File: config.mk
export PLATFORM = asap7
export DESIGN_NAME = instr_queue_flat
export DESIGN_NICKNAME = d
export VERILOG_FILES = /design/src/rtl/instr_queue_if.sv /design/src/rtl/instr_queue.sv /design/src/flat_wrapper.sv
export SDC_FILE = /design/constraint.sdc
export NUM_CORES = 1
export LEC_CHECK = 0
export BUFFER_PORTS_ARGS = -buffer_cell BUFx2_ASAP7_75t_R
export CAP_MARGIN = 20
export CORE_UTILIZATION = 41
export CORNER = BC
export CTS_BUF_LIST = BUFx16f_ASAP7_75t_R
export DETAILED_ROUTE_END_ITERATION = 6
export HOLD_SLACK_MARGIN = 5.0
export SYNTH_ARGS = -nofsm -noshare
export SYNTH_HDL_FRONTEND = slang
export SYNTH_SLANG_ARGS = --single-unit
export TNS_END_PERCENT = 50
File: constraint.sdc
# times in ps, capacitances in fF
create_clock -name clk -period 305 [get_ports clk]
set_input_delay 30.5 -clock clk [delete_from_list [all_inputs] [get_ports clk]]
set_output_delay 30.5 -clock clk [all_outputs]
set_load 0.5 [all_outputs]
File: src/rtl/instr_queue_if.sv
// -----------------------------------------------------------------------------
// instr_queue_if
// Purpose : bundles the fetch-side enqueue port, the decode-side dequeue port,
//           the branch flush and the occupancy count of the instruction queue.
// Ports   : (interface signals)
//   enq_valid_F  fetch presents an instruction this cycle
//   enq_pc_F     PC of the presented instruction (64 bits)
//   enq_instr_F  instruction word at enq_pc_F (32 bits)
//   enq_ready_F  queue accepts an enqueue this cycle
//   deq_valid_D  head entry is valid for decode
//   deq_pc_D     PC of the head entry (64 bits)
//   deq_instr_D  instruction word of the head entry (32 bits)
//   deq_ready_D  decode consumes the head entry this cycle
//   flush        discard every queued entry (taken branch)
//   count        number of valid entries, 0..DEPTH (PTRW+1 bits)
// Modports: master = fetch/decode pipeline side, slave = the queue itself.
// -----------------------------------------------------------------------------
interface instr_queue_if #(
    parameter int PTRW = 2
);
    logic            enq_valid_F;
    logic [63:0]     enq_pc_F;
    logic [31:0]     enq_instr_F;
    logic            enq_ready_F;
    logic            deq_valid_D;
    logic [63:0]     deq_pc_D;
    logic [31:0]     deq_instr_D;
    logic            deq_ready_D;
    logic            flush;
    logic [PTRW:0]   count;

    modport master (
        output enq_valid_F, enq_pc_F, enq_instr_F, deq_ready_D, flush,
        input  enq_ready_F, deq_valid_D, deq_pc_D, deq_instr_D, count
    );

    modport slave (
        input  enq_valid_F, enq_pc_F, enq_instr_F, deq_ready_D, flush,
        output enq_ready_F, deq_valid_D, deq_pc_D, deq_instr_D, count
    );
endinterface

File: src/rtl/instr_queue.sv
// -----------------------------------------------------------------------------
// instr_queue
// Purpose : small circular FIFO between the fetch and decode stages. Holds
//           {PC, instruction} pairs, strict FIFO order, no full- or
//           empty-bypass.
// Ports   :
//   clk    single clock, all state updates on posedge
//   reset  synchronous active-low reset
//   q      instr_queue_if.slave (enqueue, dequeue, flush, count)
// Parameters:
//   DEPTH  number of entries (2, 4 or 8)
//   PTRW   log2(DEPTH); pointers wrap naturally at this width
// Handshake: a transfer happens on a posedge where valid and ready are both
//   high and flush is low. enq_ready_F depends only on count (count < DEPTH),
//   deq_valid_D only on count (count != 0); neither looks at the other side,
//   so a full queue refuses an enqueue even while a dequeue happens.
// -----------------------------------------------------------------------------
module instr_queue #(
    parameter int DEPTH = 4,
    parameter int PTRW  = 2
) (
    input  logic              clk,
    input  logic              reset,
    instr_queue_if.slave      q
);
    localparam logic [PTRW:0] FULL_COUNT = (PTRW + 1)'(DEPTH);

    logic [63:0]     pc_mem    [DEPTH];
    logic [31:0]     instr_mem [DEPTH];
    logic [PTRW-1:0] head;
    logic [PTRW-1:0] tail;
    logic [PTRW:0]   cnt;

    logic enq_fire;
    logic deq_fire;

    assign q.enq_ready_F = (cnt < FULL_COUNT);
    assign q.deq_valid_D = (cnt != '0);
    // Head data is forced to zero when empty so stale storage never leaks out.
    assign q.deq_pc_D    = q.deq_valid_D ? pc_mem[head]    : 64'd0;
    assign q.deq_instr_D = q.deq_valid_D ? instr_mem[head] : 32'd0;
    assign q.count       = cnt;

    assign enq_fire = q.enq_valid_F && q.enq_ready_F && !q.flush;
    assign deq_fire = q.deq_valid_D && q.deq_ready_D && !q.flush;

    always_ff @(posedge clk) begin
        if (!reset) begin
            head      <= '0;
            tail      <= '0;
            cnt       <= '0;
            pc_mem    <= '{default: 64'd0};
            instr_mem <= '{default: 32'd0};
        end else if (q.flush) begin
            // Storage is left as is; deq_valid_D=0 hides it.
            head <= '0;
            tail <= '0;
            cnt  <= '0;
        end else begin
            if (enq_fire) begin
                pc_mem[tail]    <= q.enq_pc_F;
                instr_mem[tail] <= q.enq_instr_F;
                tail            <= tail + 1'b1;
            end
            if (deq_fire) begin
                head <= head + 1'b1;
            end
            case ({enq_fire, deq_fire})
                2'b10:   cnt <= cnt + 1'b1;
                2'b01:   cnt <= cnt - 1'b1;
                default: cnt <= cnt;
            endcase
        end
    end
endmodule

File: src/flat_wrapper.sv
// flat-port wrapper written by rule: the top's interface ports become plain ports
module instr_queue_flat 
#(
    parameter int DEPTH = 4,
    parameter int PTRW  = 2
)
  (clk, reset, q_enq_valid_F, q_enq_pc_F, q_enq_instr_F, q_deq_ready_D, q_flush, q_enq_ready_F, q_deq_valid_D, q_deq_pc_D, q_deq_instr_D, q_count);
  instr_queue_if #(.PTRW(PTRW)) q_i ();
  input  logic clk;
  input  logic reset;
  input wire logic [$bits(q_i.enq_valid_F)-1:0] q_enq_valid_F;
  input wire logic [$bits(q_i.enq_pc_F)-1:0] q_enq_pc_F;
  input wire logic [$bits(q_i.enq_instr_F)-1:0] q_enq_instr_F;
  input wire logic [$bits(q_i.deq_ready_D)-1:0] q_deq_ready_D;
  input wire logic [$bits(q_i.flush)-1:0] q_flush;
  output wire logic [$bits(q_i.enq_ready_F)-1:0] q_enq_ready_F;
  output wire logic [$bits(q_i.deq_valid_D)-1:0] q_deq_valid_D;
  output wire logic [$bits(q_i.deq_pc_D)-1:0] q_deq_pc_D;
  output wire logic [$bits(q_i.deq_instr_D)-1:0] q_deq_instr_D;
  output wire logic [$bits(q_i.count)-1:0] q_count;
  assign q_i.enq_valid_F = q_enq_valid_F;
  assign q_i.enq_pc_F = q_enq_pc_F;
  assign q_i.enq_instr_F = q_enq_instr_F;
  assign q_i.deq_ready_D = q_deq_ready_D;
  assign q_i.flush = q_flush;
  assign q_enq_ready_F = q_i.enq_ready_F;
  assign q_deq_valid_D = q_i.deq_valid_D;
  assign q_deq_pc_D = q_i.deq_pc_D;
  assign q_deq_instr_D = q_i.deq_instr_D;
  assign q_count = q_i.count;
  instr_queue #(.DEPTH(DEPTH), .PTRW(PTRW)) u_core (.clk(clk), .reset(reset), .q(q_i));
endmodule
# --- After elaboration in Yosys (flattened, before gate mapping) ---
# Cells that the tools add are included.
# Widths: inputs -> output; s select.
totals:
  in_bits: 101
  ff_bits: 391
op_classes:
  n_eq_ne: 2
  bitwise: 4
  muxes: 15
  n_lt_le_gt_ge: 4
  n_reduce_logical: 10
  n_addsub: 4
op_table:
  columns: ["cell", "n"]
  rows:
  - ["$bwmux 256", 1]
  - ["$mux 64", 4]
  - ["$bmux 64 s2", 1]
  - ["$bwmux 128", 1]
  - ["$demux 64 s2", 1]
  - ["$mux 32", 4]
  - ["$bmux 32 s2", 1]
  - ["$demux 32 s2", 1]
  - ["$ge 3x3->1 const B", 2]
  - ["$not 2->3", 2]
  - ["$pmux 3 s2", 1]
  - ["$logic_and 1x1->1", 5]
  - ["$add 2x1->2 const B", 2]
  - ["$add 3x1->3 const B", 1]
  - ["$lt 3x1->1 const B", 1]
  - ["$lt 3x3->1 const B", 1]
  - ["$reduce_bool 3->1", 1]
  - ["$sub 3x1->3 const B", 1]
  - ["$eq 2x1->1 const B", 1]
  - ["$eq 2x2->1 const B", 1]
  - ["$not 1->1", 2]
  - ["$reduce_and 2->1", 1]
  - ["$reduce_bool 2->1", 1]
  - ["$reduce_or 2->1", 1]
  - ["$logic_not 1->1", 1]

# --- Logic depth before layout (Yosys ltp) ---
# Gate-level depths: netlist of run 1.
depth:
  depth_word: 6
  ltp_mapped: 7

# --- Worst setup path after synthesis of run 1 ---
# No wires, ideal clock.
synth_timing:
  path_type: "register to output"
  start: "register u_core.cnt[2], in the netlist u_core.q.count[2]"
  end: "output q_deq_pc_D[34]"
  required_ps: 274.5
  n_path_buf: 3
  arrival_time_ps: 162.0
  setup_slack_ps: 112.5
  path_stages_with_launch: 7
  cell_sequence: "DFFHQNx1 > INVx3 > OR3x1 > BUFx3 > BUFx2 > BUFx2 > OA21x2"
synth_via:
  elab_chain_cells: 2
synth_rtl:
  columns: ["item", "line_no", "text"]
  rows:
  - ["from (decl)", "instr_queue.sv:32", "logic [PTRW:0] cnt;"]
  - ["from (signal assigned)", "instr_queue.sv:69", "2'b10: cnt <= cnt + 1'b1;"]
  - ["from (signal assigned)", "instr_queue.sv:70", "2'b01: cnt <= cnt - 1'b1;"]
  - ["from (signal assigned)", "instr_queue.sv:71", "default: cnt <= cnt;"]
  - ["$reduce_bool 3->1", "instr_queue.sv:38", "assign q.deq_valid_D = (cnt != '0);"]
  - ["$mux 64", "instr_queue.sv:40", "assign q.deq_pc_D = q.deq_valid_D ? pc_mem[head] : 64'd0;"]
  - ["to (decl)", "flat_wrapper.sv:18", "output wire logic [$bits(q_i.deq_pc_D)-1:0] q_deq_pc_D;"]
# Every way passes these cells.

# --- Final worst setup path of run 1 ---
layout_timing:
  start: "register u_core.head[0]"
  end: "output q_deq_pc_D[16]"
layout_via:
  elab_chain_cells: 5
layout_rtl:
  columns: ["item", "line_no", "text"]
  rows:
  - ["from (decl)", "instr_queue.sv:30", "logic [PTRW-1:0] head;"]
  - ["from (signal assigned)", "instr_queue.sv:66", "head <= head + 1'b1;"]
  - ["$not 2->3 (not written as such)", "instr_queue.sv:40", null]
  - ["$bmux 64 s2", "instr_queue.sv:40", null]
  - ["$mux 64 (not written as such) (2 in a row)", "instr_queue.sv:40", null]
  - ["$mux 64", "instr_queue.sv:40", null]
# Every way passes these cells. The select of a mux whose other input is x is not followed.

==> results.json, run 1 <==
{
  "die_w_um": 27.80,
  "fin_nets": 2457,
  "die_h_um": 27.80,
  "max_slew_margin": 0.5047,
  "io_pins": 202,
  "p_int_uw": 3012,
  "end_kind": "output pin",
  "fmax_mhz": 3319,
  "clockRootBuffer": "BUFx16f",
  "drt_iter0_markers": 493,
  "p_leak_uw": 0.2049,
  "critPathLaunchType": "register",
  "syn2layout_area_growth_pct": 12.20,
  "start_util": 0.4131,
  "tightest_slew_ps": 158.5,
  "clockPowerShare": 0.373,
  "peakVddDrop_mv": 5.478,
  "vias": 19790,
  "p_sw_uw": 956.8,
  "grt_usage": 0.08911,
  "path_cells": "BUFx6f > NAND2x1 > OA211x2 > OA21x2 > BUFx2",
  "critPathKind": "register to output pin",
  "rsz0062_at_grt": "false",
  "startpoint": "u_core.head[0]",
  "drv_cap": 0,
  "core_um2": 660.7,
  "hold_path.class": "input pin to register",
  "clk-insertion-delay-late_ps": 57,
  "powerDensity_mw_per_mm2": 12960,
  "crit_required_ps": 275,
  "totalPowerFinal_uw": 3969,
  "utilization": 0.4635,
  "grt_pass1_wl_um": 9163,
  "routed_wl_um": 5927,
  "synth-warning-count": 1,
  "min_period_ps": 301.3,
  "max_stage_delay_ps": 73,
  "finalSetupTns_ps": 0,
  "dieArea_um2": 772.8,
  "gp_congestion": 0.5477,
  "rows": 95,
  "synth_nets": 2175,
  "first_global_vias": 17530,
  "synth_cells": 2074,
  "combPwrFrac": 0.111,
  "outcome": "completed",
  "setup_violations": 0,
  "synth.distinct_cells": 22,
  "detail-route-antenna-nets": 0,
  "skew_ps": 2.971,
  "crit_arrival_ps": 271,
  "drtPass1Iterations": 4,
  "min-delay-start": "q_enq_pc_F[33]",
  "min_period_over_period": 0.9880,
  "cts_tree": "done",
  "critPathSlowestCell": "DFFHQNx3",
  "synth-seq-cells": 391,
  "cts.clk_slew.worst_paths_ps": 14,
  "drive_gt1_frac": 0.5032,
  "finalHoldViolations": 0,
  "dpl.hpwl_um": 3618,
  "numCtsBuffers": 22,
  "clock_path_buffers": 3,
  "r2r-start": "u_core.q.count[2]",
  "via_per_inst": 7.586,
  "grt_max_degree": 99,
  "sequentialPowerShare": 0.516,
  "htree_levels": 1,
  "drc": 0,
  "overflow": 0,
  "cp_top_family": "flip-flops",
  "crit_buf_inv": 2,
  "syn_area_um2": 272.9,
  "ys_seq_area_frac": 0.4178,
  "route.detailed.wl_per_inst_um": 2.272,
  "netSwitchingFraction": 0.2411,
  "portBuffers": 201,
  "diodes": 0,
  "worstPathMaxFanout": 45,
  "final-max-slew-violation-count": 0,
  "synth_area_per_cell_um2": 0.1316,
  "cts_sinks": 391
}
==> what timing repair did <==
action | 4_1_cts | 5_1_grt
setup endpoints to repair | 0 | 14
gates resized for setup | 0 | 0
hold buffers | 191 | 0
endpoints found under the hold margin | 384 | 0
setup buffers | 0 | 1
==> synthesized netlist by cell type <==
master | number | area share
INVx2 | 4 | 0.00085
NOR2x1 | 1 | 0.00032
OA211x2 | 577 | 0.25
BUFx2 | 138 | 0.037
OR3x1 | 5 | 0.0016
AND2x2 | 4 | 0.0013
NAND2x2 | 1 | 0.00053
OR4x2 | 2 | 0.00085
OA222x2 | 1 | 0.00064
NAND2x1 | 580 | 0.19
BUFx3 | 43 | 0.014
XNOR2x2 | 3 | 0.0018
AND3x1 | 3 | 0.00096
BUFx12f | 20 | 0.019
OA21x2 | 98 | 0.037
INVx1 | 195 | 0.031
OR4x1 | 3 | 0.0011
INVx3 | 1 | 0.00027
OAI21x1 | 2 | 0.00085
DFFHQNx1 | 391 | 0.42
XOR2x2 | 1 | 0.00059
AO21x1 | 1 | 0.00032
==> worst reg2reg max path, stage by stage (launching register included) <==
cell	delay, ps
DFFHQNx1	58
NAND2x1	15
OR3x4	60
BUFx6f	42
NAND2x1	39
OA211x2	22
==> logic make-up after synthesis <==
group,count (synthesis),synth area share
flip-flops,391,0.4178
AO/OA/AOI/OAI,679,0.2851
AND/OR/NAND/NOR,599,0.1926
XOR/XNOR,4,0.002351
buffers and inverters,401,0.1022
==> final timing paths <==
kind                   endpoint  slack, ps  cells after the start
max              q_deq_pc_D[16]          4                      5
min          u_core.pc_mem[225]          9                      3
max reg2reg  u_core.pc_mem[133]         63                      5
min reg2reg      u_core.tail[1]         55                      2
==> area by class of cell <==
type,instances,area (um^2)
clock buffers,25,8.019
fillers,3290,354.5
inverters,200,8.835
repair buffers,459,36.10
well taps,238,6.940
clock inverters,14,1.152
multi-input cells,1282,131.1
flip-flops and latches,391,114.1
==> power by group through the flow <==
| stage | clock network [uW] | logic (uW) | registers (uW) |
|---|---|---|---|
| CTS | 1500 | 442 | 2050 |
| global route | 1550 | 464 | 2050 |
| finish | 1480 | 441 | 2050 |
| floorplan | 0 | 298 | 2110 |
| global placement | 0 | 384 | 2110 |
| detailed placement | 0 | 386 | 2110 |
==> per-layer routing <==
metal	routed length, um	share of wire	GRT usage
M2	2546	0.43	0.2301
M3	2727	0.46	0.1723
M4	505	0.085	0.01825
M5	148	0.025	0.01374
M6	0	0	0
M7	0	0	0
==> sequential cells by signal, summed over array words and instances, names as in the netlist <==
signal            flops
u_core.pc_mem       256
u_core.instr_mem    128
u_core.q.count        3
u_core.head           2
u_core.tail           2
==> cell usage in the layout (no fill, tap or decap), types with 2 or more instances in the layout <==
cell type  synthesis  layout
OA21x2            98      98
BUFx6f             0      28
BUFx16f            0      25
INVx2              4      13
AND3x1             3       3
AND2x2             4       4
OR4x1              3       3
BUFx2            138     391
OR3x4              0       2
NAND2x1          580     580
INVx1            195     197
DFFHQNx1         391     389
OAI21x1            2       2
OR4x2              2       2
BUFx3             43      39
XNOR2x2            3       3
OA211x2          577     577
INVx3              1       2
OR3x1              5       2
==> metrics by stage <==
step	area [um^2]	instances	setup slack [ps]	hold WS, ps
2_1_floorplan	272.9	2074	112.5	41.58
3_3_place_gp	283.0	2378	68.71	52.94
4_1_cts	306.1	2608	2.243	5.408
3_5_place_dp	283.0	2378	67.58	53.65
6_report	306.2	2609	3.668	9.152
5_1_grt	306.2	2609	1.427	7.091
(Power assumes the default switching activity.)
==> run 2, diff against run 1 <==
--- a/config.mk
+++ b/config.mk
@@ -5,6 +5,7 @@
 export SDC_FILE = /design/constraint.sdc
 export NUM_CORES = 1
 export LEC_CHECK = 0
+export ABC_AREA = 1
 export BUFFER_PORTS_ARGS = -buffer_cell BUFx2_ASAP7_75t_R
 export CAP_MARGIN = 20
 export CORE_UTILIZATION = 41
==> results.json, run 2 <==
{
  "io_pins": 202,
  "crit_arrival_ps": 277,
  "critPathLaunchType": "register",
  "crit_required_ps": 275,
  "synth_area_per_cell_um2": 0.1368,
  "numCtsBuffers": 21,
  "min-delay-start": "q_enq_pc_F[28]",
  "dieArea_um2": 736.9,
  "grt_pass1_wl_um": 9415,
  "skew_ps": 9.543,
  "drc": 0,
  "max_slew_margin": 0.5138,
  "tightest_slew_ps": 155.6,
  "vias": 19510,
  "fillerInstances": 3062,
  "min_period_ps": 307.9,
  "fin_nets": 2294,
  "rows": 92,
  "p_leak_uw": 0.1920,
  "detail-route-antenna-nets": 0,
  "routed_wl_um": 6002,
  "yosysMostFrequentCell": "NAND2x1",
  "finalHoldViolations": 0,
  "area.sequential_um2": 114.1,
  "synth_top_area_cell": "DFFHQNx1",
  "syn2layout_area_growth_pct": 14.40,
  "setup_violations": 7,
  "hold_path.class": "input pin to register",
  "synth_area_leaders": "DFFHQNx1, OA211x2, NAND2x1",
  "drt_iter0_markers": 455,
  "start_util": 0.4156,
  "multi_input_area_um2": 128.1,
  "startpoint": "u_core.head[1]",
  "r2r-start": "u_core.q.count[2]",
  "dpl.hpwl_um": 3640,
  "synth-warning-count": 1,
  "grt_usage": 0.09571,
  "powerDensity_mw_per_mm2": 12980,
  "synth.distinct_cells": 19,
  "gp_congestion": 0.5435,
  "cts_tree": "done",
  "final_cell_mix": "BUFx2, NAND2x1, DFFHQNx1, AO21x1, OA211x2",
  "drive_gt1_frac": 0.4135,
  "portBuffers": 201,
  "grt_max_degree": 73,
  "worstPathMaxFanout": 69,
  "clockRootBuffer": "BUFx16f",
  "max_stage_delay_ps": 63,
  "largest_reg_flops": 256,
  "synth_nets": 1996,
  "min_period_over_period": 1.010,
  "core_um2": 623.7,
  "die_h_um": 27.15,
  "synth-seq-cells": 391,
  "violations": "negative setup slack",
  "timing.hold.ws_ps": 8.508,
  "htree_levels": 1,
  "critPathKind": "register to output pin",
  "syn_area_um2": 259.2,
  "end_kind": "output pin",
  "critPathSlowestCell": "DFFHQNx3",
  "netlist.area_leader.share": 0.4398,
  "cts_sinks": 391,
  "diodes": 0,
  "path_cells": "BUFx12f > AO21x1 > AO21x1 > AOI21x1 > BUFx2",
  "setup_ws_ps": -2.924,
  "first_global_vias": 17890,
  "cts.clk_slew.worst_paths_ps": 15,
  "drv_cap": 0,
  "crit_top_cell": "AO21x1",
  "clock_path_buffers": 3,
  "overflow": 0,
  "layout_commonest_cell": "BUFx2",
  "final-max-slew-violation-count": 0,
  "ys.flop_type": "DFFHQNx1",
  "die_w_um": 27.15,
  "utilization": 0.4755,
  "synth_cells": 1895,
  "outcome": "finished, violations left",
  "via_per_inst": 8.001,
  "regMostFlops": "u_core.pc_mem",
  "clk-insertion-delay-late_ps": 63,
  "rsz0062_at_grt": "true",
  "async_flop_share": 0,
  "ys_seq_area_frac": 0.4398,
  "synth_common_cells": "NAND2x1, DFFHQNx1, AO21x1",
  "drtPass1Iterations": 4,
  "peakVddDrop_mv": 5.556,
  "fmax_mhz": 3248,
  "route.detailed.wl_per_inst_um": 2.461
}
[run 2: changes by cell type after synthesis, sizes merged, moves of 2 or more]
| cell | previous run | this run |
|---|---|---|
| AO21 | 1 | 385 |
| OA211 | 577 | 384 |
| XNOR2 | 3 | 0 |
| OAI21 | 2 | 5 |
| OA21 | 98 | 2 |
| BUF | 201 | 199 |
| AOI21 | 0 | 100 |
| NAND2 | 581 | 394 |
| OR4 | 5 | 0 |
| OR3 | 5 | 0 |
| NOR2 | 1 | 12 |
| INV | 200 | 12 |
| NAND3 | 0 | 3 |
[run 2: where the power goes]
part | switching, uW | internal [uW] | total (uW)
registers | 30.7 | 1990 | 2020
clock network | 720 | 736 | 1460
logic | 178 | 199 | 377
[run 2: path summary, 6_finish.rpt]
kind                            depth (start not counted)  slack, ps            endpoint
worst max-delay path                                    5         -3      q_deq_pc_D[19]
worst min-delay path                                    3          9   u_core.pc_mem[92]
worst max register to register                          6         48  u_core.pc_mem[148]
worst min register to register                          2         56  u_core.pc_mem[233]
[run 2: cell families after synthesis]
group / after synthesis / share of synthesized area
AOI/OAI and AO/OA: 876 / 0.3507
and+or+nand+nor: 417 / 0.1425
DFF: 391 / 0.4398
buffers and inverters: 211 / 0.06698
[run 2: repair_timing]
action | CTS | global route
pin swaps | 1 | 15
setup endpoints to repair | 51 | 28
cloned | 0 | 0
hold buffers | 198 | 0
gates resized for setup | 1 | 10
setup buffers | 4 | 5
hold endpoints to repair | 387 | 0
[run 2: per-layer routing]
metal | vias to the layer above | part of all wire | track usage | wire [um]
M2 | 10930 | 0.43 | 0.2471 | 2552
M5 | 0 | 0.024 | 0.01462 | 145
M7 | - | 0 | 0 | 0
M1 | 7350 | - | - | -
M3 | 1092 | 0.47 | 0.1861 | 2796
M4 | 138 | 0.084 | 0.01868 | 507
M6 | 0 | 0 | 0 | 0
[run 2: final cells by class]
type,instances,area share
Multi-Input combinational cell,1293,0.4319
Inverter,12,0.002114
Clock buffer,24,0.02596
Sequential cell,391,0.3846
Tap cell,231,0.02271
Timing Repair Buffer,474,0.1295
Clock inverter,14,0.003196
[run 2: worst max-delay path: cells and delay by family, from the launching register on]
family / cells / cell delay, ps
flops: 1 / 63
buf+inv: 2 / 37
compound gates: 3 / 65
[run 2: through the flow]
step	instances	area, um^2	power, uW	setup WS (ps)	setup TNS, ps
3_3_place_gp	2194	272.3	2400	59.45	0
5_1_grt	2439	296.6	3933	-1.873	-7.088
3_5_place_dp	2194	272.3	2401	54.93	0
2_1_floorplan	1895	259.2	2322	101.1	0
6_report	2439	296.6	3851	-2.924	-12.92
4_1_cts	2434	295.8	3865	1.429	0
==> run 3, diff against run 2 <==
==> constraint.sdc (replaced) <==
# times in ps, capacitances in fF
create_clock -name clk -period 275 [get_ports clk]
set_input_delay 27.5 -clock clk [delete_from_list [all_inputs] [get_ports clk]]
set_output_delay 27.5 -clock clk [all_outputs]
set_load 0.5 [all_outputs]
==> results.json, run 3 (synthesis gave the netlist of run 2 again) <==
{
  "final-max-slew-violation-count": 0,
  "cp_top_family": "buffers and inverters",
  "placed_area_um2": 273.1,
  "hold_path_depth": 4,
  "wl_m4_um": 570,
  "violations": "negative setup slack",
  "rr_worst_depth": 5,
  "max_slew_margin": 0.6493,
  "peakVddDrop_mv": 6.525,
  "drc": 0,
  "rsz0062_at_grt": "true",
  "detail-route-antenna-nets": 0,
  "numCtsBuffers": 22,
  "gp_congestion": 0.5475,
  "die_h_um": 27.15,
  "cp.depth": 8,
  "grt_pass1_wl_um": 9646,
  "wl_m2_um": 2725,
  "critPathKind": "register to output pin",
  "fin_nets": 2353,
  "drt_iter0_markers": 533,
  "cts_tree": "done",
  "critPathLaunchType": "register",
  "core_um2": 623.7,
  "portBuffers": 201,
  "min_period_ps": 276.7,
  "setup_violations": 3,
  "fmax_mhz": 3614,
  "tightest_slew_ps": 112.2,
  "worstPathMaxFanout": 7,
  "crit_buf_inv": 5,
  "m3_length_um": 2973,
  "clockRootBuffer": "BUFx16f",
  "outcome": "finished, violations left",
  "setup_ws_ps": -1.679,
  "drive_gt1_frac": 0.4287,
  "die_w_um": 27.15,
  "start_util": 0.4156,
  "vias": 20130,
  "routed_wl_um": 6421,
  "drv_cap": 0,
  "clk-insertion-delay-late_ps": 62,
  "overflow": 0,
  "end_kind": "output pin",
  "diodes": 0,
  "regMostFlops": "u_core.pc_mem",
  "clock_path_buffers": 3,
  "crit_required_ps": 248,
  "route.detailed.wl_per_inst_um": 2.573,
  "syn2layout_area_growth_pct": 18.04,
  "htree_levels": 1,
  "largest_reg_flops": 256,
  "finalHoldViolations": 0,
  "io_pins": 202,
  "cts.clk_slew.worst_paths_ps": 21,
  "crit_arrival_ps": 249,
  "max_stage_delay_ps": 53,
  "timing.hold.ws_ps": 10.52,
  "path_cells": "BUFx6f > BUFx16f > BUFx3 > BUFx12f > AO21x1 > AO21x1 > AOI21x1 > BUFx3",
  "critPathSlowestCell": "DFFHQNx3",
  "dieArea_um2": 736.9,
  "rows": 92,
  "skew_ps": 9.022,
  "hold_path.class": "input pin to register",
  "p_leak_uw": 0.2086,
  "grt_max_degree": 98,
  "final_cell_mix": "NAND2x1, DFFHQNx1, AO21x1, OA211x2, BUFx2",
  "cts_sinks": 391,
  "grt_usage": 0.09904,
  "drtPass1Iterations": 4,
  "layout_commonest_cell": "NAND2x1",
  "min_period_over_period": 1.006,
  "dpl.hpwl_um": 3775,
  "powerDensity_mw_per_mm2": 13930,
  "first_global_vias": 17970,
  "stdcell_area_um2": 306.0,
  "via_per_inst": 8.065
}
==> run 3: stage by stage <==
step	TNS [ps]	total power [uW]	setup slack [ps]	utilization	std cells
final	-2.618	4262	-1.679	0.4906	2496
after global routing	-300.7	4355	-7.844	0.4906	2496
after CTS	-115.0	4278	-3.987	0.4841	2472
after detailed placement	0	2662	33.49	0.4379	2214
after global placement	0	2660	38.83	0.4379	2214
after floorplan	0	2575	71.06	-	1895
==> run 3: cell type report <==
cell class | count | area [um^2]
Fill cell | 3040 | 317.7
Timing Repair Buffer | 531 | 47.21
Multi-Input combinational cell | 1293 | 128.2
Clock inverter | 13 | 1.254
Clock buffer | 24 | 7.698
Inverter | 12 | 0.7436
Timing Repair inverter | 1 | 0.1166
Tap cell | 231 | 6.736
Sequential cell | 391 | 114.1
==> run 3: layer usage <==
| metal | track usage | up-vias | share of wire |
|---|---|---|---|
| M4 | 0.01994 | 146 | 0.089 |
| M7 | 0 | - | 0 |
| M2 | 0.2583 | 11270 | 0.42 |
| M6 | 0 | 0 | 0 |
| M5 | 0.01440 | 0 | 0.023 |
| M1 | - | 7466 | - |
| M3 | 0.1905 | 1253 | 0.46 |
==> run 3: what timing repair did <==
item | CTS | global route
gates cloned | 13 | 12
pin swaps | 29 | 22
setup buffers | 6 | 15
gates resized for setup | 104 | 51
endpoints found under the hold margin | 391 | 0
hold buffers | 202 | 0
endpoints found under the setup margin | 95 | 90
==> run 3: worst paths after layout <==
kind | start | end | slack, ps
setup / recovery | u_core.head[1] | q_deq_pc_D[4] | -2
hold / removal | q_enq_instr_F[20] | u_core.instr_mem[116] | 11
setup reg to reg | u_core.q.count[2] | u_core.pc_mem[228] | 23
hold reg to reg | u_core.instr_mem[10] | u_core.instr_mem[10] | 56
==> run 3: power by group <==
| part | switching, uW | total (uW) | internal (uW) | leakage, uW |
|---|---|---|---|---|
| sequential | 34.5 | 2240 | 2210 | 0.0645 |
| combinational | 197 | 419 | 222 | 0.136 |
| clock | 788 | 1600 | 815 | 0.00834 |
==> run 3: worst reg2reg max path, stage by stage (launching register included) <==
cell	delay [ps]
DFFHQNx2	56
NAND2x2	22
NOR2x2	28
NAND2x2	41
BUFx6f	27
OA211x2	64
